===== config.mk =====
export PLATFORM = asap7
export DESIGN_NAME = mem_req_ctrl
export DESIGN_NICKNAME = d
export VERILOG_FILES = /design/src/rtl/mem_req_ctrl.sv
export SDC_FILE = /design/constraint.sdc
export NUM_CORES = 1
export LEC_CHECK = 0
export ABC_AREA = 1
export BUFFER_PORTS_ARGS = -buffer_cell BUFx2_ASAP7_75t_R
export CAP_MARGIN = 20
export CORE_MARGIN = 1.2
export CORE_UTILIZATION = 53
export CORNER = TC
export CTS_CLUSTER_SIZE = 14
export DETAILED_ROUTE_END_ITERATION = 10
export PLACE_DENSITY = 0.78
export SETUP_SLACK_MARGIN = 30.0
export SYNTH_ARGS = -nofsm -noshare
export SYNTH_HDL_FRONTEND = slang
export SYNTH_SLANG_ARGS = --single-unit

===== constraint.sdc =====
# times in ps, capacitances in fF
create_clock -name clk -period 540 [get_ports clk]
set_clock_uncertainty 5 [all_clocks]
set_input_delay 27 -clock clk [delete_from_list [all_inputs] [get_ports clk]]
set_output_delay 27 -clock clk [all_outputs]
set_load 2 [all_outputs]

===== src/rtl/mem_req_ctrl.sv =====
// ---------------------------------------------------------------------------
// mem_req_ctrl
//
// Request front-end for the single-port synchronous `mem` block. Commands
// (read or write) arrive over a valid/ready port and are buffered in a small
// in-order FIFO. A four-state sequencer pops one command at a time and drives
// mem's rd/wr/addr/wdata strobes. Read data from mem is returned over a
// valid/ready response port that supports backpressure.
//
// Ports:
//   clk        in   single clock, rising-edge
//   rst        in   asynchronous active-high reset
//   req_valid  in   command present
//   req_ready  out  FIFO can accept (not full, not in reset)
//   req_wr     in   1 = write, 0 = read
//   req_addr   in   command address
//   req_wdata  in   write data (ignored for reads)
//   rsp_valid  out  read data available
//   rsp_ready  in   consumer takes the response
//   rsp_rdata  out  read data, stable while rsp_valid is high
//   mem_rd     out  read strobe to mem (one-cycle pulse)
//   mem_wr     out  write strobe to mem (one-cycle pulse)
//   mem_addr   out  address to mem
//   mem_wdata  out  write data to mem
//   mem_rdata  in   read data from mem, valid the cycle after mem_rd is sampled
//   cmd_count  out  current FIFO occupancy
// ---------------------------------------------------------------------------
module mem_req_ctrl #(
    parameter int DATA_WIDTH = 32,
    parameter int ADDR_WIDTH = 8,
    parameter int CMD_DEPTH  = 4
) (
    input  logic                          clk,
    input  logic                          rst,
    input  logic                          req_valid,
    output logic                          req_ready,
    input  logic                          req_wr,
    input  logic [ADDR_WIDTH-1:0]         req_addr,
    input  logic [DATA_WIDTH-1:0]         req_wdata,
    output logic                          rsp_valid,
    input  logic                          rsp_ready,
    output logic [DATA_WIDTH-1:0]         rsp_rdata,
    output logic                          mem_rd,
    output logic                          mem_wr,
    output logic [ADDR_WIDTH-1:0]         mem_addr,
    output logic [DATA_WIDTH-1:0]         mem_wdata,
    input  logic [DATA_WIDTH-1:0]         mem_rdata,
    output logic [$clog2(CMD_DEPTH):0]    cmd_count
);

    localparam int PTR_W = $clog2(CMD_DEPTH);
    localparam int CNT_W = PTR_W + 1;

    typedef enum logic [1:0] {
        ST_IDLE,
        ST_ACCESS,
        ST_CAPTURE,
        ST_RESP
    } state_t;

    state_t state;
    state_t state_nxt;

    // Command FIFO storage
    logic [CMD_DEPTH-1:0]  fifo_wr;
    logic [ADDR_WIDTH-1:0] fifo_addr  [CMD_DEPTH];
    logic [DATA_WIDTH-1:0] fifo_wdata [CMD_DEPTH];

    logic [PTR_W-1:0] wr_ptr;
    logic [PTR_W-1:0] rd_ptr;
    logic [CNT_W-1:0] count;

    logic fifo_full;
    logic fifo_empty;
    logic push;
    logic pop;

    // Next values of the registered outputs
    logic                  mem_rd_nxt;
    logic                  mem_wr_nxt;
    logic [ADDR_WIDTH-1:0] mem_addr_nxt;
    logic [DATA_WIDTH-1:0] mem_wdata_nxt;
    logic                  rsp_valid_nxt;
    logic [DATA_WIDTH-1:0] rsp_rdata_nxt;

    assign fifo_full  = (count == CNT_W'(CMD_DEPTH));
    assign fifo_empty = (count == '0);

    // Ready comes from the registered count only, so a pop in the same edge
    // never frees a slot for a simultaneous push.
    assign req_ready = ~rst & ~fifo_full;
    assign push      = req_valid & req_ready;

    // The FSM only sees the registered count, so a command pushed into an
    // empty FIFO is popped at the following edge at the earliest.
    assign pop       = (state == ST_IDLE) & ~fifo_empty;

    assign cmd_count = count;

    // FIFO payload storage; needs no reset because occupancy is tracked by
    // count and the pointers.
    always_ff @(posedge clk) begin
        if (push) begin
            fifo_wr[wr_ptr]    <= req_wr;
            fifo_addr[wr_ptr]  <= req_addr;
            fifo_wdata[wr_ptr] <= req_wdata;
        end
    end

    // FIFO pointers and occupancy
    always_ff @(posedge clk or posedge rst) begin
        if (rst) begin
            wr_ptr <= '0;
            rd_ptr <= '0;
            count  <= '0;
        end else begin
            if (push) begin
                wr_ptr <= wr_ptr + PTR_W'(1);
            end
            if (pop) begin
                rd_ptr <= rd_ptr + PTR_W'(1);
            end
            case ({push, pop})
                2'b10:   count <= count + CNT_W'(1);
                2'b01:   count <= count - CNT_W'(1);
                default: count <= count;
            endcase
        end
    end

    // State register and registered outputs
    always_ff @(posedge clk or posedge rst) begin
        if (rst) begin
            state     <= ST_IDLE;
            mem_rd    <= 1'b0;
            mem_wr    <= 1'b0;
            mem_addr  <= '0;
            mem_wdata <= '0;
            rsp_valid <= 1'b0;
            rsp_rdata <= '0;
        end else begin
            state     <= state_nxt;
            mem_rd    <= mem_rd_nxt;
            mem_wr    <= mem_wr_nxt;
            mem_addr  <= mem_addr_nxt;
            mem_wdata <= mem_wdata_nxt;
            rsp_valid <= rsp_valid_nxt;
            rsp_rdata <= rsp_rdata_nxt;
        end
    end

    // Next-state and output logic. Strobes default low so they are exactly
    // one cycle wide; address/data default to holding their last value.
    always_comb begin
        state_nxt     = state;
        mem_rd_nxt    = 1'b0;
        mem_wr_nxt    = 1'b0;
        mem_addr_nxt  = mem_addr;
        mem_wdata_nxt = mem_wdata;
        rsp_valid_nxt = rsp_valid;
        rsp_rdata_nxt = rsp_rdata;

        case (state)
            ST_IDLE: begin
                if (pop) begin
                    mem_addr_nxt  = fifo_addr[rd_ptr];
                    mem_wdata_nxt = fifo_wdata[rd_ptr];
                    mem_wr_nxt    = fifo_wr[rd_ptr];
                    mem_rd_nxt    = ~fifo_wr[rd_ptr];
                    state_nxt     = ST_ACCESS;
                end
            end

            ST_ACCESS: begin
                // mem samples the strobe at the closing edge of this cycle;
                // reads then wait one cycle for mem_rdata to become valid.
                state_nxt = mem_rd ? ST_CAPTURE : ST_IDLE;
            end

            ST_CAPTURE: begin
                rsp_rdata_nxt = mem_rdata;
                rsp_valid_nxt = 1'b1;
                state_nxt     = ST_RESP;
            end

            ST_RESP: begin
                if (rsp_ready) begin
                    rsp_valid_nxt = 1'b0;
                    state_nxt     = ST_IDLE;
                end
            end

            default: begin
                state_nxt = ST_IDLE;
            end
        endcase
    end

endmodule

==> results.md, run 1 <==
* Outcome: finished, final reports clean
* Initial core utilization at 0.5384
* Peak VDD IR at 6.096 mV
* Fin nets at 1809
* Total GRT Usage at 0.09555
* Number of global-route vias before repair at 11.09k
* CP max FO at 26
* GR Overflow Total at 0
* Placed insts at 1480
* Minimum clock period after layout at 401.2 ps
* Leading area contributor after synthesis: DFFHQNx1
* Pleak at 162.4 nW
* Vias at 11.79k
* Pin count of the biggest net entering global routing at 159
* Cell Pwr Density at 13840 mW/mm^2
* Final setup TNS at 0 ps
* Final setup fails at 0
* H-tree Lvls at 1
* Num CTS Buffers at 29
* Full die area at 395.9 um^2
* Ys async rst share at 0.3387
* RSZ-0062 raised after global routing: no
* Max-cap violation count at 0
* Share of cells above drive strength 1 at 0.3565
* Worst slew margin at 0.2250
* Crit path required time at 620 ps
* Count of unique library cells instantiated by Yosys at 21
* Vias per cell at 6.269
* Fin. max-slew vios at 0
* CTS tree: done
* FF+latch count, synth at 248
* Synth-to-Final Area Change at 28.65%
* Sequential area share after synthesis at 0.4910
* Kind of critical path: reg2reg
* Post-CTS Resized at 0
* Yosys warnings at 1
* Worst Path Arrival at 481 ps
* Top post-synthesis cells by count: NAND2x1, OAI21x1, INVx1
* Main flop type after synthesis: DFFHQNx1
* PortBufs at 155
* Syn avg cell area at 0.1387 um^2
* Cell internal pwr at 1.893 mW
* Fin cells at 1881
* Drt wl/cell at 1.738 um
* IO Count at 156
* Placer Congestion at 0.5336
* Worst Max-Slew Pin Slew at 248.0 ps
* Antenna cells at 0
* DRC at 0
* Crit path capture type: register
* Peak Freq at 2493 MHz
* Post-route ant nets at 0
* Site Rows at 64
* Clk sinks at 248
* Fin. Hold Viols at 0
* Proportion of power drawn by the clock network at 0.160
* Routed WL at 3270 um
* Worst-path clk slew at 16 ps
* Postcts setup bufs at 0
* CTS Root Buffer Type: BUFx4
* Most frequent cell after synthesis: NAND2x1
* Core Area at 301.4 um^2
* Clock latency on the worst-skew pair at 100 ps
* Seq pwr share at 0.426
* Die H at 19.90 um
* Post-Synthesis Cells at 1170
* Tightest Hold Check Type: in2reg
* Die Width at 19.90 um
* Mapped cell area at 162.3 um^2
* Clock Path Buffers at 3
* Switching Fraction at 0.3446
* Global-route wire length before repair at 5075 um
* 1st-pass router iterations at 4
* Final HPWL DP at 1883 um
* Sw Pwr at 995.2 uW
* Top post-synthesis cells by area: DFFHQNx1, DFFASRHQNx1, OAI21x1
* Combinational Power Share at 0.413
* Post-route clock period utilization at 0.7429
* Initial DRC Count at 196
* CP startpoint kind: register
* Yosys top cell area share at 0.2947
==> repair_timing <==
item,CTS,global route
hold endpoints to repair,239,53
hold buffers,307,42
setup endpoints to repair,0,0
==> power groups by stage <==
stage          clock network (mW)  logic, mW  registers [mW]
2_1_floorplan                   0      0.902            1.23
6_report                    0.463       1.19            1.23
3_3_place_gp                    0       1.04            1.24
5_1_grt                     0.487       1.26            1.25
4_1_cts                     0.467       1.18            1.23
3_5_place_dp                    0       1.06            1.25
==> metal layers <==
metal  global-route usage  vias to the layer above  routed length, um  part of all wire
M7                      0                        -                  0                 0
M6                      0                        0                  0                 0
M5                0.02109                        0                149             0.046
M4                0.02172                      144                310             0.095
M3                 0.2150                      599               1711              0.52
M2                 0.2033                     6300               1099              0.34
M1                      -                     4749                  -                 -
==> sequential cells by signal, indices dropped and copies added (netlist names) <==
name	cells
rd_ptr	2
rsp_valid	1
state	2
wr_ptr	2
fifo_wdata	128
cmd_count	3
mem_addr	8
fifo_addr	32
fifo_wr	4
rsp_rdata	32
mem_rd	1
mem_wr	1
mem_wdata	32
==> logic make-up (layout without fill, tap and decap cells) <==
logic type	count (synthesis)	after routing	share of synthesized area
xor gates and xnor gates	5	5	0.004942
buffers and inverters	239	739	0.09138
and+or+nand+nor	340	340	0.1860
AOI/OAI and AO/OA	337	337	0.2264
DFF	248	248	0.4910
other	1	84	0.0002696
==> worst paths after layout <==
path,slack (ps),start,to,cells past startpoint
worst min-delay path,4,req_wdata[3],fifo_wdata[1][3],6
min in group asynchronous,10,rst,rsp_rdata[1],5
worst min register to register,46,fifo_wr[1],fifo_wr[1],1
max in group asynchronous,473,rst,mem_wdata[9],5
worst max register to register,139,cmd_count[1],fifo_wdata[1][13],10
worst max-delay path,139,cmd_count[1],fifo_wdata[1][13],10
==> through the flow <==
step	power [mW]	worst slack (ps)	hold slack (ps)	area, um^2	utilization
3_3_place_gp	2.284	160.3	45.55	175.4	0.5818
2_1_floorplan	2.128	143.5	29.05	165.9	-
3_5_place_dp	2.304	155.4	46.13	175.4	0.5818
5_1_grt	2.992	128.8	0.1344	208.7	0.6926
4_1_cts	2.873	143.0	-10.53	205.7	0.6824
6_report	2.888	138.8	3.694	208.7	0.6926
==> final cells by class <==
cell class | instances | area (um^2)
multi-input combinational | 682 | 67.72
fill | 1463 | 92.66
clock inverter | 2 | 0.1458
timing repair buffer | 520 | 38.67
tie | 84 | 3.674
tap | 128 | 3.732
clock buffer | 50 | 7.800
sequential | 248 | 79.67
inverter | 167 | 7.334
==> cells in the final DEF, fill, tap and decap left out, drive strengths merged, types with 4 or more instances in the layout <==
cell         n
DFFASRHQN   84
DFFHQN     164
AO21       127
AND2        42
XOR2         5
AND3         4
NAND2      173
OAI21      170
BUF        570
TIEHI       84
NOR2       119
INV        169
AO221       38
==> critical path: stages, from the launching register on <==
cell and delay (ps):
DFFASRHQNx1 76, NAND2x2 32, OAI21x1 25, NOR2x2 29, NAND2x2 22, NOR2x2 70, BUFx6f 51, NAND2x1 13
BUFx2 22, OAI21x1 7, BUFx2 20
Power figures use the tool's default switching activity.
==> run 2: changes to the inputs <==
Settings changed: CORE_UTILIZATION 53 to 59, PLACE_DENSITY 0.78 to 0.82.
Clock period 540 ps to 420 ps, I/O delays scaled along.
==> run 2 against run 1 <==
  * Critical endpoint is now fifo_wdata[0][14]
  * Largest power group unchanged
  * Cell area rose by 0.93%
  * Utilization rose by 9.4 points
  * Non-clock buffer count rose by 37
==> results.md, run 2 (synthesized netlist as in run 1, its figures left out) <==
* Outcome: finished, final reports clean
* Site Rows at 60 (-6.3%)
* Vias per cell at 6.343 (+1.2%)
* Crit path required time at 500 ps (-120 ps)
* Crit path to: fifo_wdata[0][14]
* IO Count at 156 (unchanged)
* Minimum clock period after layout at 387.9 ps (-13.30 ps)
* Placer Congestion at 0.5189 (-2.8%)
* Peak Freq at 2578 MHz (+3.4%)
* Layout Cell Area excl Fill at 210.7 um^2 (+0.93%)
* Tot Pwr at 3.709 mW (+28%)
* Slowest CP cell: DFFASRHQNx1
* Proportion of power drawn by the clock network at 0.150 (-0.010)
* CTS Root Buffer Type: BUFx4
* Antenna cells at 0 (unchanged)
* Clock latency on the worst-skew pair at 100 ps (about the same)
* Post-DP Area at 175.1 um^2 (-0.13%)
* Initial core utilization at 0.6062 (+0.06779)
* Setup ws final at 32.14 ps (-106.7 ps)
* Final HPWL DP at 1895 um (+0.67%)
* Worst-path clk slew at 17 ps (about the same)
* Core Area at 267.7 um^2 (-11%)
* Most frequent cells in the layout: BUFx2, NAND2x1, OAI21x1, INVx1, DFFHQNx1
* Top reg by flops: fifo_wdata
* Final setup TNS at 0 ps (unchanged)
* Clk sinks at 248 (unchanged)
* Pin count of the biggest net entering global routing at 85 (-47%)
* Commonest non-fill, non-tap cell in the layout: BUFx2
* DP Worst Slack at 81.46 ps (-73.91 ps)
* Vias at 12.13k (+2.8%)
* PortBufs at 155 (unchanged)
* Global-route wire length before repair at 5196 um (+2.4%)
* Reg2reg path depth at 9 (-1)
* Worst Max-Slew Pin Slew at 212.7 ps (-35.33 ps)
* CP max FO at 64 (+150%)
* 1st-pass router iterations at 4 (unchanged)
* Pleak at 163.7 nW (+0.81%)
* Max incr delay on CP at 76 ps (about the same)
* Fin. max-slew vios at 0 (unchanged)
* Cell Pwr Density at 17610 mW/mm^2 (+27%)
* WP depth at 9 (-1)
* DRC at 0 (unchanged)
* Initial DRC Count at 299 (+53%)
* Crit path from: cmd_count[1]
* Routed WL at 3397 um (+3.9%)
* Max-cap violation count at 0 (unchanged)
* R2R Setup Slk at 32 ps (-107 ps)
* Fin. Hold Viols at 0 (unchanged)
* Worst slew margin at 0.3355 (+0.1104)
* Final setup fails at 0 (unchanged)
* CP startpoint kind: register
* Worst path top cell family by delay: simple AND/OR/NAND/NOR gates
* Kind of critical path: reg2reg
* Buf+Inv Stages, Crit Path at 3 (unchanged)
* Worst Path Arrival at 467 ps (-14 ps)
* Total GRT Usage at 0.1057 (+0.01012)
* Share of cells above drive strength 1 at 0.3694 (+0.01289)
* Die Width at 18.98 um (-4.6%)
* Switching Fraction at 0.3493 (+0.004764)
* Drt wl/cell at 1.777 um (+2.2%)
* RSZ-0062 raised after global routing: no
* Die H at 18.98 um (-4.6%)
* GR Overflow Total at 0 (unchanged)
* Full die area at 360.4 um^2 (-9.0%)
* Num CTS Buffers at 29 (unchanged)
* RR Endpoint: fifo_wdata[0][14]
* Post-route clock period utilization at 0.9235 (+0.1806)
* Synth-to-Final Area Change at 29.84%
* Cell internal pwr at 2.413 mW (+28%)
* Post-route ant nets at 0 (unchanged)
* Combinational Power Share at 0.422 (+0.009)
* CP cell instances: NAND2x2, OAI21x1, NOR2x2, AND3x1, BUFx8, NAND2x1, BUFx2, OAI21x1, BUFx2
* Tightest Hold Check Type: in2async
* Max reg flops at 128 (unchanged)
* Peak VDD IR at 10.96 mV (+80%)
* Seq pwr share at 0.429 (+0.003)
* H-tree Lvls at 1 (unchanged)
* Postcts setup bufs at 0 (unchanged)
* Fin nets at 1846 (+2.0%)
* Crit path capture type: register
* Reg2Reg Launch Point: cmd_count[1]
* Sw Pwr at 1.296 mW (+30%)
* Number of global-route vias before repair at 11.16k (+0.69%)
* CTS tree: done
* Clock Path Buffers at 3 (unchanged)
[run 2: per-layer routing]
layer	GRT usage	vias to the layer above	routed length (um)
M7	0	-	0
M3	0.2360	696	1807
M5	0.02761	0	147
M2	0.2305	6465	1123
M4	0.01838	141	319
M1	-	4825	-
M6	0	0	0
[run 2: power by group through the flow]
| stage | clock network [mW] | logic, mW | registers, mW |
|---|---|---|---|
| floorplan | 0 | 1.16 | 1.58 |
| global placement | 0 | 1.33 | 1.60 |
| detailed placement | 0 | 1.35 | 1.61 |
| CTS | 0.557 | 1.52 | 1.58 |
| global route | 0.582 | 1.65 | 1.61 |
| finish | 0.556 | 1.56 | 1.59 |
[run 2: worst register-to-register path, stage by stage, from the launching register on]
cell and delay, ps:
DFFASRHQNx1 76, NAND2x2 32, OAI21x1 25, NOR2x2 30, AND3x1 37, BUFx8 41, NAND2x1 67, BUFx2 27
OAI21x1 7, BUFx2 24
[run 2: layout make-up]
type                       count  area (um^2)
timing repair buffer         557        41.42
multi-input combinational    682        67.72
tie                           84        3.674
tap                          120        3.499
inverter                     167        7.334
sequential                   248        79.67
clock buffer                  51        7.203
fill                        1150        57.01
clock inverter                 3       0.1604
[run 2: how the worst min path moves through the flow]
stage	startpoint	endpoint	slack (ps)	cells after the start
after floorplan	req_wdata[0]	fifo_wdata[1][0]	23	2
after global placement	mem_rdata[14]	rsp_rdata[14]	41	2
after detailed placement	mem_rdata[14]	rsp_rdata[14]	41	2
after CTS	req_wdata[18]	fifo_wdata[1][18]	-54	3
after global routing	mem_rdata[29]	rsp_rdata[29]	0.1	6
final	rst	rsp_rdata[0]	3	6
[run 2: what timing repair did]
item	in CTS	in global routing
gates resized for setup	0	3
hold buffers	306	80
endpoints found under the hold margin	288	153
setup endpoints to repair	0	8
[run 2: stage by stage]
stage               utilization  cells  hold slack [ps]
finish                   0.7870   1912            3.427
global route             0.7870   1912           0.1062
CTS                      0.7650   1832           -53.73
detailed placement       0.6542   1472            41.03
global placement         0.6542   1472            40.62
floorplan                     -   1253            23.05
==> run 3: changes to the inputs <==
Settings changed: RECOVER_POWER from default to 25, SETUP_SLACK_MARGIN 30.0 to default.
==> run 3 against run 2 <==
  * The flow now finishes with violations (max-slew violations)
  * Highest routed layer unchanged
  * Clock power grew 8.8%
  * Die area is the same
  * Hold slack gained 0.64 ps
  * Register-to-register slack lost 17 ps
  * Worst setup slack lost 17 ps
  * Largest cell class unchanged
  * Critical endpoint is now fifo_wdata[3][12]
  * Non-clock buffer count grew 8
  * Cell area grew 0.92%
  * Global-route usage grew 0.16 points
  * Via count grew 1.8%
==> results.md, run 3 (synthesized netlist as in run 1, its figures left out) <==
* H-tree Lvls at 1 (unchanged)
* Core Area at 267.7 um^2 (unchanged)
* Synth-to-Final Area Change at 31.04%
* Peak Freq at 2467 MHz (-4.3%)
* Fill cell count at 1116 (-3.0%)
* Post-route clock period utilization at 0.9650 (+0.04149)
* Top reg by flops: fifo_wdata
* Pleak at 167.0 nW (+2.0%)
* Multi-input logic area at 67.72 um^2 (unchanged)
* Initial core utilization at 0.6062 (unchanged)
* GR Overflow Total at 0 (unchanged)
* Peak VDD IR at 11.18 mV (+2.1%)
* Fin nets at 1855 (+0.49%)
* Global-route wire length before repair at 5282 um (+1.7%)
* Num CTS Buffers at 30 (+3.4%)
* Vias at 12.35k (+1.8%)
* Minimum clock period after layout at 405.3 ps (+17.42 ps)
* CTS tree: done
* Die Width at 18.98 um (unchanged)
* Worst Path Arrival at 494 ps (+26 ps)
* IO Count at 156 (unchanged)
* Buf+Inv Stages, Crit Path at 4 (+1)
* Postcts setup bufs at 0 (unchanged)
* Cell Pwr Density at 17760 mW/mm^2 (+0.90%)
* Commonest non-fill, non-tap cell in the layout: BUFx2
* DRC at 0 (unchanged)
* CP startpoint kind: register
* Final setup TNS at 0 ps (unchanged)
* Kind of critical path: reg2reg
* CP cell instances: NAND2x2, OAI21x1, NOR2x2, BUFx2, NAND2x2, NOR2x2, BUFx10, NAND2x1, BUFx2, OAI21x1, BUFx2
* Tightest Hold Check Type: in2reg
* Most used cell, CP: BUFx2
* Full die area at 360.4 um^2 (unchanged)
* Max incr delay on CP at 74 ps (-2 ps)
* Max reg flops at 128 (unchanged)
* Post-route ant nets at 0 (unchanged)
* Outcome: finished, violations left
* Max-cap violation count at 0 (unchanged)
* Placer Congestion at 0.5350 (+3.1%)
* Combinational Power Share at 0.419 (-0.003)
* Fin. Hold Viols at 0 (unchanged)
* Site Rows at 60 (unchanged)
* Final HPWL DP at 1865 um (-1.6%)
* Worst-path clk slew at 17 ps (about the same)
* Pin count of the biggest net entering global routing at 85 (unchanged)
* Crit path capture type: register
* Share of cells above drive strength 1 at 0.3735 (+0.004054)
* Routed WL at 3538 um (+4.2%)
* Seq pwr share at 0.421 (-0.008)
* Total GRT Usage at 0.1073 (+0.001582)
* Clk sinks at 248 (unchanged)
* Initial DRC Count at 202 (-32%)
* Final Util at 0.7943 (+0.007244)
* Worst hold start: mem_rdata[7]
* Drt wl/cell at 1.841 um (+3.6%)
* Clock Path Buffers at 3 (unchanged)
* Most frequent cells in the layout: BUFx2, NAND2x1, OAI21x1, INVx1, DFFHQNx1
* FF+latch area at 79.67 um^2 (unchanged)
* Slowest CP cell: DFFASRHQNx1
* Worst slew margin at -0.2031 (-0.5385)
* Cell internal pwr at 2.460 mW (+1.9%)
* Final setup fails at 0 (unchanged)
* Clock latency on the worst-skew pair at 101 ps (about the same)
* CP max FO at 44 (-31%)
* Switching Fraction at 0.3487 (-0.0006434)
* Tot Pwr at 3.777 mW (+1.8%)
* Crit path required time at 508 ps (+9 ps)
* Fin. max-slew vios at 85 (+85)
* Failing checks: max-slew violations
* Reg2Reg Launch Point: cmd_count[1]
* Die H at 18.98 um (unchanged)
* Number of global-route vias before repair at 11.29k (+1.1%)
* PortBufs at 155 (unchanged)
* Crit path from: cmd_count[1]
* Antenna cells at 0 (unchanged)
* Sw Pwr at 1.317 mW (+1.6%)
* Worst path top cell family by delay: simple AND/OR/NAND/NOR gates
* 1st-pass router iterations at 4 (unchanged)
* RSZ-0062 raised after global routing: no
* Worst Max-Slew Pin Slew at 385.0 ps (+172.3 ps)
* Vias per cell at 6.426 (+1.3%)
* Proportion of power drawn by the clock network at 0.160 (+0.010)
* CTS Root Buffer Type: BUFx4
==> run 3: routing by layer <==
metal  wire length (um)  up-vias  GRT usage
M1                    -     4844          -
M2                 1139     6559     0.2327
M3                 1892      795     0.2405
M4                  350      153    0.01934
M5                  156        0    0.02694
M6                    0        0          0
M7                    0        -          0
==> run 3: area by class of cell <==
cell class / instances / area share
tie cells: 84 / 0.01728
flip-flops and latches: 248 / 0.3747
inverters: 167 / 0.03436
multi-input cells: 682 / 0.3185
clock buffers: 55 / 0.03765
well taps: 120 / 0.01646
repair buffers: 565 / 0.1994
clock inverters: 1 / 0.001646
==> run 3: final timing paths <==
path	slack (ps)	depth (start not counted)	endpoint
min in group asynchronous	89	6	rsp_rdata[6]
worst min register to register	46	1	fifo_wdata[0][0]
max in group asynchronous	245	6	mem_wdata[27]
worst min-delay path	4	6	rsp_rdata[7]
worst max-delay path	15	11	fifo_wdata[3][12]
worst max register to register	15	11	fifo_wdata[3][12]
==> run 3: power groups by stage <==
stage          registers (mW)  clock network [mW]  logic (mW)
2_1_floorplan            1.58                   0        1.16
3_3_place_gp             1.60                   0        1.34
3_5_place_dp             1.60                   0        1.36
4_1_cts                  1.58               0.603        1.52
5_1_grt                  1.61               0.629        1.66
6_report                 1.59               0.605        1.58
==> run 3: worst reg2reg max path: stages, from the launching register on <==
cell and delay, ps:
DFFASRHQNx1 74, NAND2x2 25, OAI21x1 30, NOR2x2 22
BUFx2 32, NAND2x2 23, NOR2x2 37, BUFx10 48
NAND2x1 47, BUFx2 23, OAI21x1 10, BUFx2 23
==> run 3: metrics by stage <==
stage	worst slack, ps	std cells	area, um^2	hold slack, ps
floorplan	29.52	1253	165.9	23.05
global placement	78.13	1476	175.9	40.76
detailed placement	72.88	1476	175.9	40.95
CTS	41.42	1840	206.7	-54.54
global route	12.91	1922	212.6	-0.1987
finish	14.71	1922	212.6	4.069
==> run 3: repair_timing <==
item | 4_1_cts | 5_1_grt
hold endpoints to repair | 288 | 150
hold buffers | 308 | 82
gates resized for setup | 0 | 0
